==> config.mk <==
export PLATFORM = ihp-sg13g2
export DESIGN_NAME = tcnt_apb_slave_mem
export DESIGN_NICKNAME = d
export VERILOG_FILES = /design/src/rtl/tcnt_apb_pkg.sv /design/src/rtl/tcnt_apb_lfsr.sv /design/src/rtl/tcnt_apb_slave_mem.sv
export SDC_FILE = /design/constraint.sdc
export NUM_CORES = 2
export LEC_CHECK = 0
export BUFFER_PORTS_ARGS = -buffer_cell sg13g2_buf_2
export CORE_UTILIZATION = 56
export CTS_CLUSTER_SIZE = 6
export DETAILED_ROUTE_END_ITERATION = 8
export GPL_TIMING_DRIVEN = 0
export PLACE_DENSITY_LB_ADDON = 0.05
export REMOVE_ABC_BUFFERS = 1
export SLEW_MARGIN = 20
export SYNTH_ARGS = -nofsm -noshare
export SYNTH_HDL_FRONTEND = slang
export SYNTH_HIERARCHICAL = 1
export SYNTH_SLANG_ARGS = --single-unit
export TNS_END_PERCENT = 10
==> constraint.sdc <==
create_clock -name pclk -period 1.8 [get_ports pclk]
set_input_delay 0 -clock pclk [delete_from_list [all_inputs] [get_ports pclk]]
set_output_delay 0 -clock pclk [all_outputs]
set_load 0.005 [all_outputs]
==> src/rtl/tcnt_apb_pkg.sv <==
// Shared APB types, LFSR constants and the LFSR step function.
package tcnt_apb_pkg;

    typedef enum logic {READ = 1'b0, WRITE = 1'b1} xact_type_e;
    typedef enum logic {ZERO = 1'b0, RANDOM = 1'b1} read_default_value_e;
    typedef enum logic {NORMAL = 1'b0, PRIVILEGED = 1'b1} pprot0_enum;
    typedef enum logic {SECURE = 1'b0, NON_SECURE = 1'b1} pprot1_enum;
    typedef enum logic {DATA = 1'b0, INSTRUCTION = 1'b1} pprot2_enum;

    typedef enum logic {IDLE = 1'b0, ACCESS = 1'b1} apb_slv_state_e;

    localparam logic [31:0] LFSR_SEED = 32'hACE1_2468;
    // x^32 + x^22 + x^2 + x + 1, right-shifting Galois mask
    localparam logic [31:0] LFSR_TAPS = 32'h8020_0003;

    function automatic logic [31:0] lfsr_next(input logic [31:0] s);
        return s[0] ? ((s >> 1) ^ LFSR_TAPS) : (s >> 1);
    endfunction

endpackage

==> src/rtl/tcnt_apb_lfsr.sv <==
// 32-bit Galois LFSR; steps once per cycle while adv is high.
module tcnt_apb_lfsr
    import tcnt_apb_pkg::*;
(
    input  logic        pclk,
    input  logic        presetn,
    input  logic        adv,
    output logic [31:0] value
);

    logic [31:0] lfsr_q, lfsr_d;

    // next state: step only when asked
    always_comb begin
        lfsr_d = lfsr_q;
        if (adv) lfsr_d = lfsr_next(lfsr_q);
    end

    // state register, reset to the seed
    always_ff @(posedge pclk or negedge presetn) begin
        if (!presetn) lfsr_q <= LFSR_SEED;
        else          lfsr_q <= lfsr_d;
    end

    assign value = lfsr_q;

endmodule

==> src/rtl/tcnt_apb_slave_mem.sv <==
// APB completer backed by a word memory, with wait states, byte strobes,
// a secure upper half and a ZERO/RANDOM default for unwritten words.
module tcnt_apb_slave_mem
    import tcnt_apb_pkg::*;
#(
    parameter int                  ADDR_WIDTH   = 16,
    parameter int                  DATA_WIDTH   = 32,
    parameter int                  DEPTH        = 64,
    parameter read_default_value_e READ_DEFAULT = ZERO
)(
    input  logic                    pclk,
    input  logic                    presetn,
    input  logic                    psel,
    input  logic                    penable,
    input  logic                    pwrite,
    input  logic [ADDR_WIDTH-1:0]   paddr,
    input  logic [DATA_WIDTH-1:0]   pwdata,
    input  logic [DATA_WIDTH/8-1:0] pstrb,
    input  logic [2:0]              pprot,
    input  logic [3:0]              cfg_wait,
    output logic [DATA_WIDTH-1:0]   prdata,
    output logic                    pready,
    output logic                    pslverr,
    output logic                    proto_err
);

    localparam int NB    = DATA_WIDTH / 8;
    localparam int SHIFT = $clog2(NB);
    localparam int MAW   = $clog2(DEPTH);

    apb_slv_state_e        state_q, state_d;
    logic [3:0]            wcnt_q, wcnt_d;
    logic [MAW-1:0]        midx_q, midx_d;
    logic                  pwrite_q, pwrite_d;
    logic                  err_q, err_d;
    logic                  proto_err_q, proto_err_d;
    logic [DATA_WIDTH-1:0] wdata_q, wdata_d;
    logic [NB-1:0]         pstrb_q, pstrb_d;
    logic [DEPTH-1:0]      wr_flag_q, wr_flag_d;
    logic [DATA_WIDTH-1:0] mem_q [DEPTH];

    logic [32:0]           idx;
    logic                  complete, mem_we, lfsr_adv;
    logic [DATA_WIDTH-1:0] merged, rd_word;
    logic [31:0]           lfsr_val;

    // FSM next state; request fields are captured on the setup cycle only
    always_comb begin
        state_d     = state_q;
        wcnt_d      = wcnt_q;
        midx_d      = midx_q;
        pwrite_d    = pwrite_q;
        err_d       = err_q;
        wdata_d     = wdata_q;
        pstrb_d     = pstrb_q;
        proto_err_d = 1'b0;
        idx         = 33'(paddr) >> SHIFT;
        case (state_q)
            IDLE: begin
                if (penable) begin
                    proto_err_d = 1'b1;
                end else if (psel) begin
                    state_d  = ACCESS;
                    wcnt_d   = cfg_wait;
                    midx_d   = idx[MAW-1:0];
                    pwrite_d = pwrite;
                    wdata_d  = pwdata;
                    pstrb_d  = pstrb;
                    // out of range, or non-secure access to the upper half
                    err_d    = (idx >= 33'(DEPTH)) ||
                               ((idx >= 33'(DEPTH / 2)) && (pprot[1] == NON_SECURE));
                end
            end
            ACCESS: begin
                if (psel && penable) begin
                    if (wcnt_q != 4'd0) wcnt_d  = wcnt_q - 4'd1;
                    else                state_d = IDLE;
                end else begin
                    // master left the access phase early: abort without commit
                    state_d     = IDLE;
                    wcnt_d      = 4'd0;
                    proto_err_d = 1'b1;
                end
            end
            default: state_d = IDLE;
        endcase
    end

    // FSM and request registers
    always_ff @(posedge pclk or negedge presetn) begin
        if (!presetn) begin
            state_q     <= IDLE;
            wcnt_q      <= 4'd0;
            midx_q      <= '0;
            pwrite_q    <= 1'b0;
            err_q       <= 1'b0;
            wdata_q     <= '0;
            pstrb_q     <= '0;
            proto_err_q <= 1'b0;
        end else begin
            state_q     <= state_d;
            wcnt_q      <= wcnt_d;
            midx_q      <= midx_d;
            pwrite_q    <= pwrite_d;
            err_q       <= err_d;
            wdata_q     <= wdata_d;
            pstrb_q     <= pstrb_d;
            proto_err_q <= proto_err_d;
        end
    end

    assign complete = (state_q == ACCESS) && psel && penable && (wcnt_q == 4'd0);
    assign mem_we   = complete && pwrite_q && !err_q;
    assign lfsr_adv = complete && !pwrite_q && !err_q && !wr_flag_q[midx_q] &&
                      (READ_DEFAULT == RANDOM);

    // byte-lane merge of latched write data over the stored word
    always_comb begin
        merged = mem_q[midx_q];
        for (int i = 0; i < NB; i++) begin
            if (pstrb_q[i]) merged[i*8 +: 8] = wdata_q[i*8 +: 8];
        end
    end

    // written flags: an all-zero strobe does not count as a write
    always_comb begin
        wr_flag_d = wr_flag_q;
        if (mem_we && (pstrb_q != '0)) wr_flag_d[midx_q] = 1'b1;
    end

    // written flags reset; memory contents do not
    always_ff @(posedge pclk or negedge presetn) begin
        if (!presetn) wr_flag_q <= '0;
        else          wr_flag_q <= wr_flag_d;
    end

    // memory array, committed at the end of the pready cycle
    always_ff @(posedge pclk) begin
        if (mem_we) mem_q[midx_q] <= merged;
    end

    tcnt_apb_lfsr u_lfsr (
        .pclk    (pclk),
        .presetn (presetn),
        .adv     (lfsr_adv),
        .value   (lfsr_val)
    );

    // read data from stored word or the default source
    always_comb begin
        rd_word = '0;
        if (wr_flag_q[midx_q])           rd_word = mem_q[midx_q];
        else if (READ_DEFAULT == RANDOM) rd_word = lfsr_val[DATA_WIDTH-1:0];
    end

    // outputs depend only on registered state
    assign pready    = (state_q == ACCESS) && (wcnt_q == 4'd0);
    assign pslverr   = pready && err_q;
    assign prdata    = (pready && !err_q && !pwrite_q) ? rd_word : '0;
    assign proto_err = proto_err_q;

endmodule

* Word level (Yosys, flattened, before mapping)
Memory sizes are Yosys's and may differ from the RTL's. Index checks and enable logic that the tools add are counted.
Cells by class: $add $sub $neg 1, order comparisons 4, muxes and demuxes 25, bitwise logic cells 3, reduce and logical (&&, ||, !) cells 21, equality and inequality tests 3
Operators by type and width (count):
- $mux 32 | 2
- $or 64x64->64 | 1
- $mux 8 | 4
- $mux 4 | 4
- $ge 14x6->1 const B | 1
- $ge 14x7->1 const B | 1
- $logic_and 1x1->1 | 13
- $mux 1 | 10
- $pmux 4 s2 | 1
- $reduce_bool 4->1 | 2
- $lt 6x7->1 const B | 1
- $bmux 1 s6 | 1
- $demux 1 s6 | 1
- $ge 6x1->1 const B | 1
- $reduce_and 3->1 | 2
- $logic_not 4->1 | 1
- $ne 2x2->1 const B | 2
- $pmux 1 s2 | 2
- $sub 4x1->4 const B | 1
- $ne 3x2->1 const B | 1
- $logic_not 1->1 | 2
- $not 1->1 | 2
- $logic_or 1x1->1 | 1
Storage, ports and cells: memories 1, output and inout bits 35, register bits after elaboration 114, RAM bits 2048, logic and storage cells 67, input port bits 64
Memory list:
- mem_q | depth 64, bits a word 32, rd ports 1, clocked after Yosys merged registers in 0, wr ports 1, line tcnt_apb_slave_mem.sv:40 | logic [DATA_WIDTH-1:0] mem_q [DEPTH];

* Longest topological paths before layout
word-level depth 7, mapped depth 15

* Least setup slack after synthesis
OpenSTA, ideal clock, no wires.
path type reg2reg, start register midx_q[0], end memory mem_q[10][19], clock period less this slack 1.717 ns, path buffers 6, slack 0.083 ns, cell stages (with the launch flop) 14, required time 1.676 ns, arrival 1.594 ns, cells stage by stage dfrbpq_1 -> buf_16 -> buf_16 -> buf_16 -> mux2_1 -> mux4_1 -> a21o_1 -> a221oi_1 -> nand4_1 -> o21ai_1 -> buf_2 -> buf_16 -> buf_16 -> o21ai_1
On the way: longest elaborated chain between the ends 2
RTL lines:
- start: declaration | line tcnt_apb_slave_mem.sv:33 | logic [MAW-1:0] midx_q, midx_d;
- start signal: assignment | line tcnt_apb_slave_mem.sv:103 | midx_q <= midx_d;
- $mem_v2 64x32
- $mux 8
- end: declaration | line tcnt_apb_slave_mem.sv:40
Parallel ways exist; a longest one is shown, timed or not.

* Final worst setup path
start register midx_q[2], end memory mem_q[60][3]
The elaborated chain is that of the path after synthesis.

==> flow_metrics.env <==
export IMPL_fp_dieH_um=625
export IMPL_combinationalPowerShare_pct=17.3
export IMPL_clk_latency_ns=0.47
export IMPL_cts_tree="done"
export IMPL_p_seq_share_pct=45.1
export IMPL_irDropWorstVdd_mv=23.9
export IMPL_vias=93300
export IMPL_syn_to_final_growth_pct=25.1
export IMPL_maxCapViolations=0
export IMPL_worst_slew_pin_transition_ns=0.830
export IMPL_slowest_stage="nand4_1"
export IMPL_antenna_left=0
export IMPL_worstHoldPathType="input pin to register"
export IMPL_cts_sinks=2162
export IMPL_route_metal3_wl_mm=285
export IMPL_placed_cell_area_sq_um=202000
export IMPL_hold_viol_final=0
export IMPL_slew_headroom_pct=66.9
export IMPL_critPathMaxStageDelay_ns=0.38
export IMPL_r2r_cells=21
export IMPL_nNetsFinal=13700
export IMPL_worst_ep_required_time_ns=2.13
export IMPL_synth_distinct_cells=38
export IMPL_wl_per_cell_um=46.2
export IMPL_core_sq_um=345000
export IMPL_netlist_area_sq_um=195000
export IMPL_hpwl_mm=477
export IMPL_crit_arrival_ns=3.36
export IMPL_holdPathStages=3
export IMPL_cts_buffer_depth=4
export IMPL_antenna_found_initial=36
export IMPL_whs_ns=0.115
export IMPL_firstDrtPassIters=5
export IMPL_initial_core_util_pct=56.4
export IMPL_rsz0062_at_grt="true"
export IMPL_status="complete, but fails checks"
export IMPL_fin_skew_ns=0.0121
export IMPL_p_int_uw=114000
export IMPL_layout_drive_gt1_share_pct=12.9
export IMPL_routabilityCongestion=0.465
export IMPL_slew_viol_final=0
export IMPL_cp_end_kind="register"
export IMPL_grt_pass1_vias=86500
export IMPL_yosys_area_top_type="dfrbpq_1"
export IMPL_routed_wl_mm=629
export IMPL_fin_area_sq_um=244000
export IMPL_power_frac_clock_pct=37.6
export IMPL_worstSetupPathType="register to register"
export IMPL_synthTopCellsByArea="dfrbpq_1, o21ai_1, nand2_1, mux2_1, mux4_1"
export IMPL_critPathMostFrequentCell="buf_16"
export IMPL_min_period_ns=3.03
export IMPL_die_area_sq_um=390000
export IMPL_failed_checks="fanout limit, setup timing"
export IMPL_worstPathCellList="buf_2, buf_8, buf_16, buf_16, buf_16, buf_16, nor2_2, buf_8, buf_8, a221oi_1, or3_1, and4_1, nand4_1, o21ai_1, buf_8, buf_16, buf_16, buf_16, buf_16, buf_16, o21ai_1"
export IMPL_rows=155
export IMPL_root_buffer="buf_16"
export IMPL_finalCritPeriodShare_pct=168
export IMPL_cp_start_kind="register"
export IMPL_wl_metal2_mm=262
export IMPL_cts_buffers=442
export IMPL_portBuffers=94
export IMPL_p_leak_uw=8.42
export IMPL_power_density_nw_per_um2=597
export IMPL_die_x_um=625
export IMPL_cp_max_fo=8
export IMPL_synth_top_area_share_pct=54.4
export IMPL_synth_warning_count=3
export IMPL_taps=0
export IMPL_metal4WireLength_mm=73.5
export IMPL_fmax_ghz=0.330
export IMPL_p_sw_uw=31100
export IMPL_synth_seq_cells=2162
export IMPL_route_detailed_drc=0
export IMPL_io_pins=99
export IMPL_cts_max_level=6
export IMPL_drtIter0Drc=9796
export IMPL_drv_fanout=3
export IMPL_power_total_uw=146000
export IMPL_routed_via_density=6.84
export IMPL_p_sw_share_pct=21.3
export IMPL_setup_violations_final=2162
export IMPL_layout_setup_ws_ns=-1.23
export IMPL_synth_cells=9970
export IMPL_clk_pin_slew_ns=0.02
export IMPL_synth_seq_area_share_pct=54.4
export IMPL_grt_max_degree=17
export IMPL_postSynthAreaPerCell_sq_um=19.5
export IMPL_place_ws_ns=-4.53
export IMPL_grt_pass1_wl_mm=839
export IMPL_grtUsageTotal_pct=20.0
export IMPL_overflow=0
export IMPL_fillCellCount=14700
==> cell usage after synthesis (all sizes together) <==
cell and instances:
dfrbpq 2162, o21ai 2141, nand2 2057, buf 1143, mux2 544, nor2 332
a22oi 301, a221oi 200, a21oi 191, mux4 176, nand2b 130, a21o 127
nand3 95, and2 82, nand3b 65, nor2b 64, nand4 51, inv 36
nor3 21, and4 15, and3 10, or2 9, nor4 8, or3 8
or4 1, tiehi 1
==> final timing paths <==
path,from,to,slack [ns]
hold reg to reg,mem_q[63][4]$_DFFE_PP_,mem_q[63][4]$_DFFE_PP_,0.28
setup / recovery,midx_q[2]$_DFFE_PN0P_,mem_q[60][3]$_DFFE_PP_,-1.23
max in group asynchronous,presetn,wr_flag_q[3]$_DFFE_PN0P_,0.10
setup reg to reg,midx_q[2]$_DFFE_PN0P_,mem_q[60][3]$_DFFE_PP_,-1.23
hold / removal,pwdata[18],wdata_q[18]$_DFFE_PN0P_,0.11
min in group asynchronous,presetn,wdata_q[6]$_DFFE_PN0P_,0.41
==> cell families after synthesis <==
| kind of cell | Yosys count | share of synthesized area, % |
|---|---|---|
| other cells | 1 | 0.00373 |
| buf+inv | 1179 | 10.4 |
| mux | 720 | 8.51 |
| compound gates | 2960 | 14.9 |
| simple gates | 2948 | 11.8 |
| flops | 2162 | 54.4 |
==> routing by layer <==
metal | part of all wire (%) | vias up | GRT usage [%]
Metal1 | - | 41900 | -
Metal2 | 42 | 44900 | 43.1
Metal3 | 45 | 5989 | 33.5
Metal4 | 12 | 471 | 3.64
Metal5 | 1.5 | - | 0.628
==> flip-flops by register name (all words and copies together) (netlist names) <==
signal     flops
state_q        1
proto_err      1
midx_q         6
mem_q       2048
pwrite_q       1
err_q          1
pstrb_q        4
wcnt_q         4
wr_flag_q     64
wdata_q       32
==> through the flow <==
stage | util (%) | cells | TNS (ns)
final | 70.6 | 13600 | -1868.44
after global routing | 70.6 | 13600 | -2107.90
after CTS | 69.1 | 13500 | -1891.22
after detailed placement | 58.6 | 12600 | -7447.49
after global placement | 55.2 | 11000 | -
after floorplan | - | 10900 | -
==> power by group through the flow <==
stage	logic, uW	clock network [uW]	registers [uW]
4_1_cts	22000	54200	65600
3_3_place_gp	12400	0	66800
2_1_floorplan	10400	0	66700
3_5_place_dp	16000	0	66100
6_report	25200	54700	65600
5_1_grt	25900	56100	65600
==> critical path, delay by kind of cell (launching register included) <==
kind	cells	cell delay [ns]
compound gates	3	0.64
buf+inv	14	1.21
flops	1	0.24
simple gates	4	0.78
==> area by class of cell <==
class,count,area (sq um),area share [%]
multi-input combinational,6628,69100,28.4
inverter,36,272,0.112
clock buffer,465,21100,8.66
sequential,2162,106000,43.5
clock inverter,1,10.9,0.00447
antenna,18,98.0,0.0402
tie,2048,14900,6.10
timing repair buffer,2272,32200,13.2
==> timing repair <==
action / in CTS / in global routing
hold buffers: 103 / 0
pin swaps: 219 / 133
hold endpoints to repair: 50 / 0
setup buffers: 361 / 169
gates resized for setup: 1697 / 487
endpoints found under the setup margin: 2176 / 2179
==> layout by cell type, fill, tap and decap left out, types with 63 or more instances in the layout <==
cell type / count
a21o_1: 118
a21oi_1: 177
a221oi_1: 200
a22oi_1: 301
and2_1: 74
buf_1: 1071
buf_16: 678
buf_2: 402
buf_4: 211
buf_8: 272
dfrbpq_1: 2156
dlygate4sd3_1: 103
mux2_1: 544
mux4_1: 176
nand2_1: 1994
nand2_2: 63
nand2b_1: 130
nand3_1: 95
nand3b_1: 65
nor2_1: 280
o21ai_1: 2141
tiehi: 2048
Note: power is estimated with default switching activity, not from simulation.
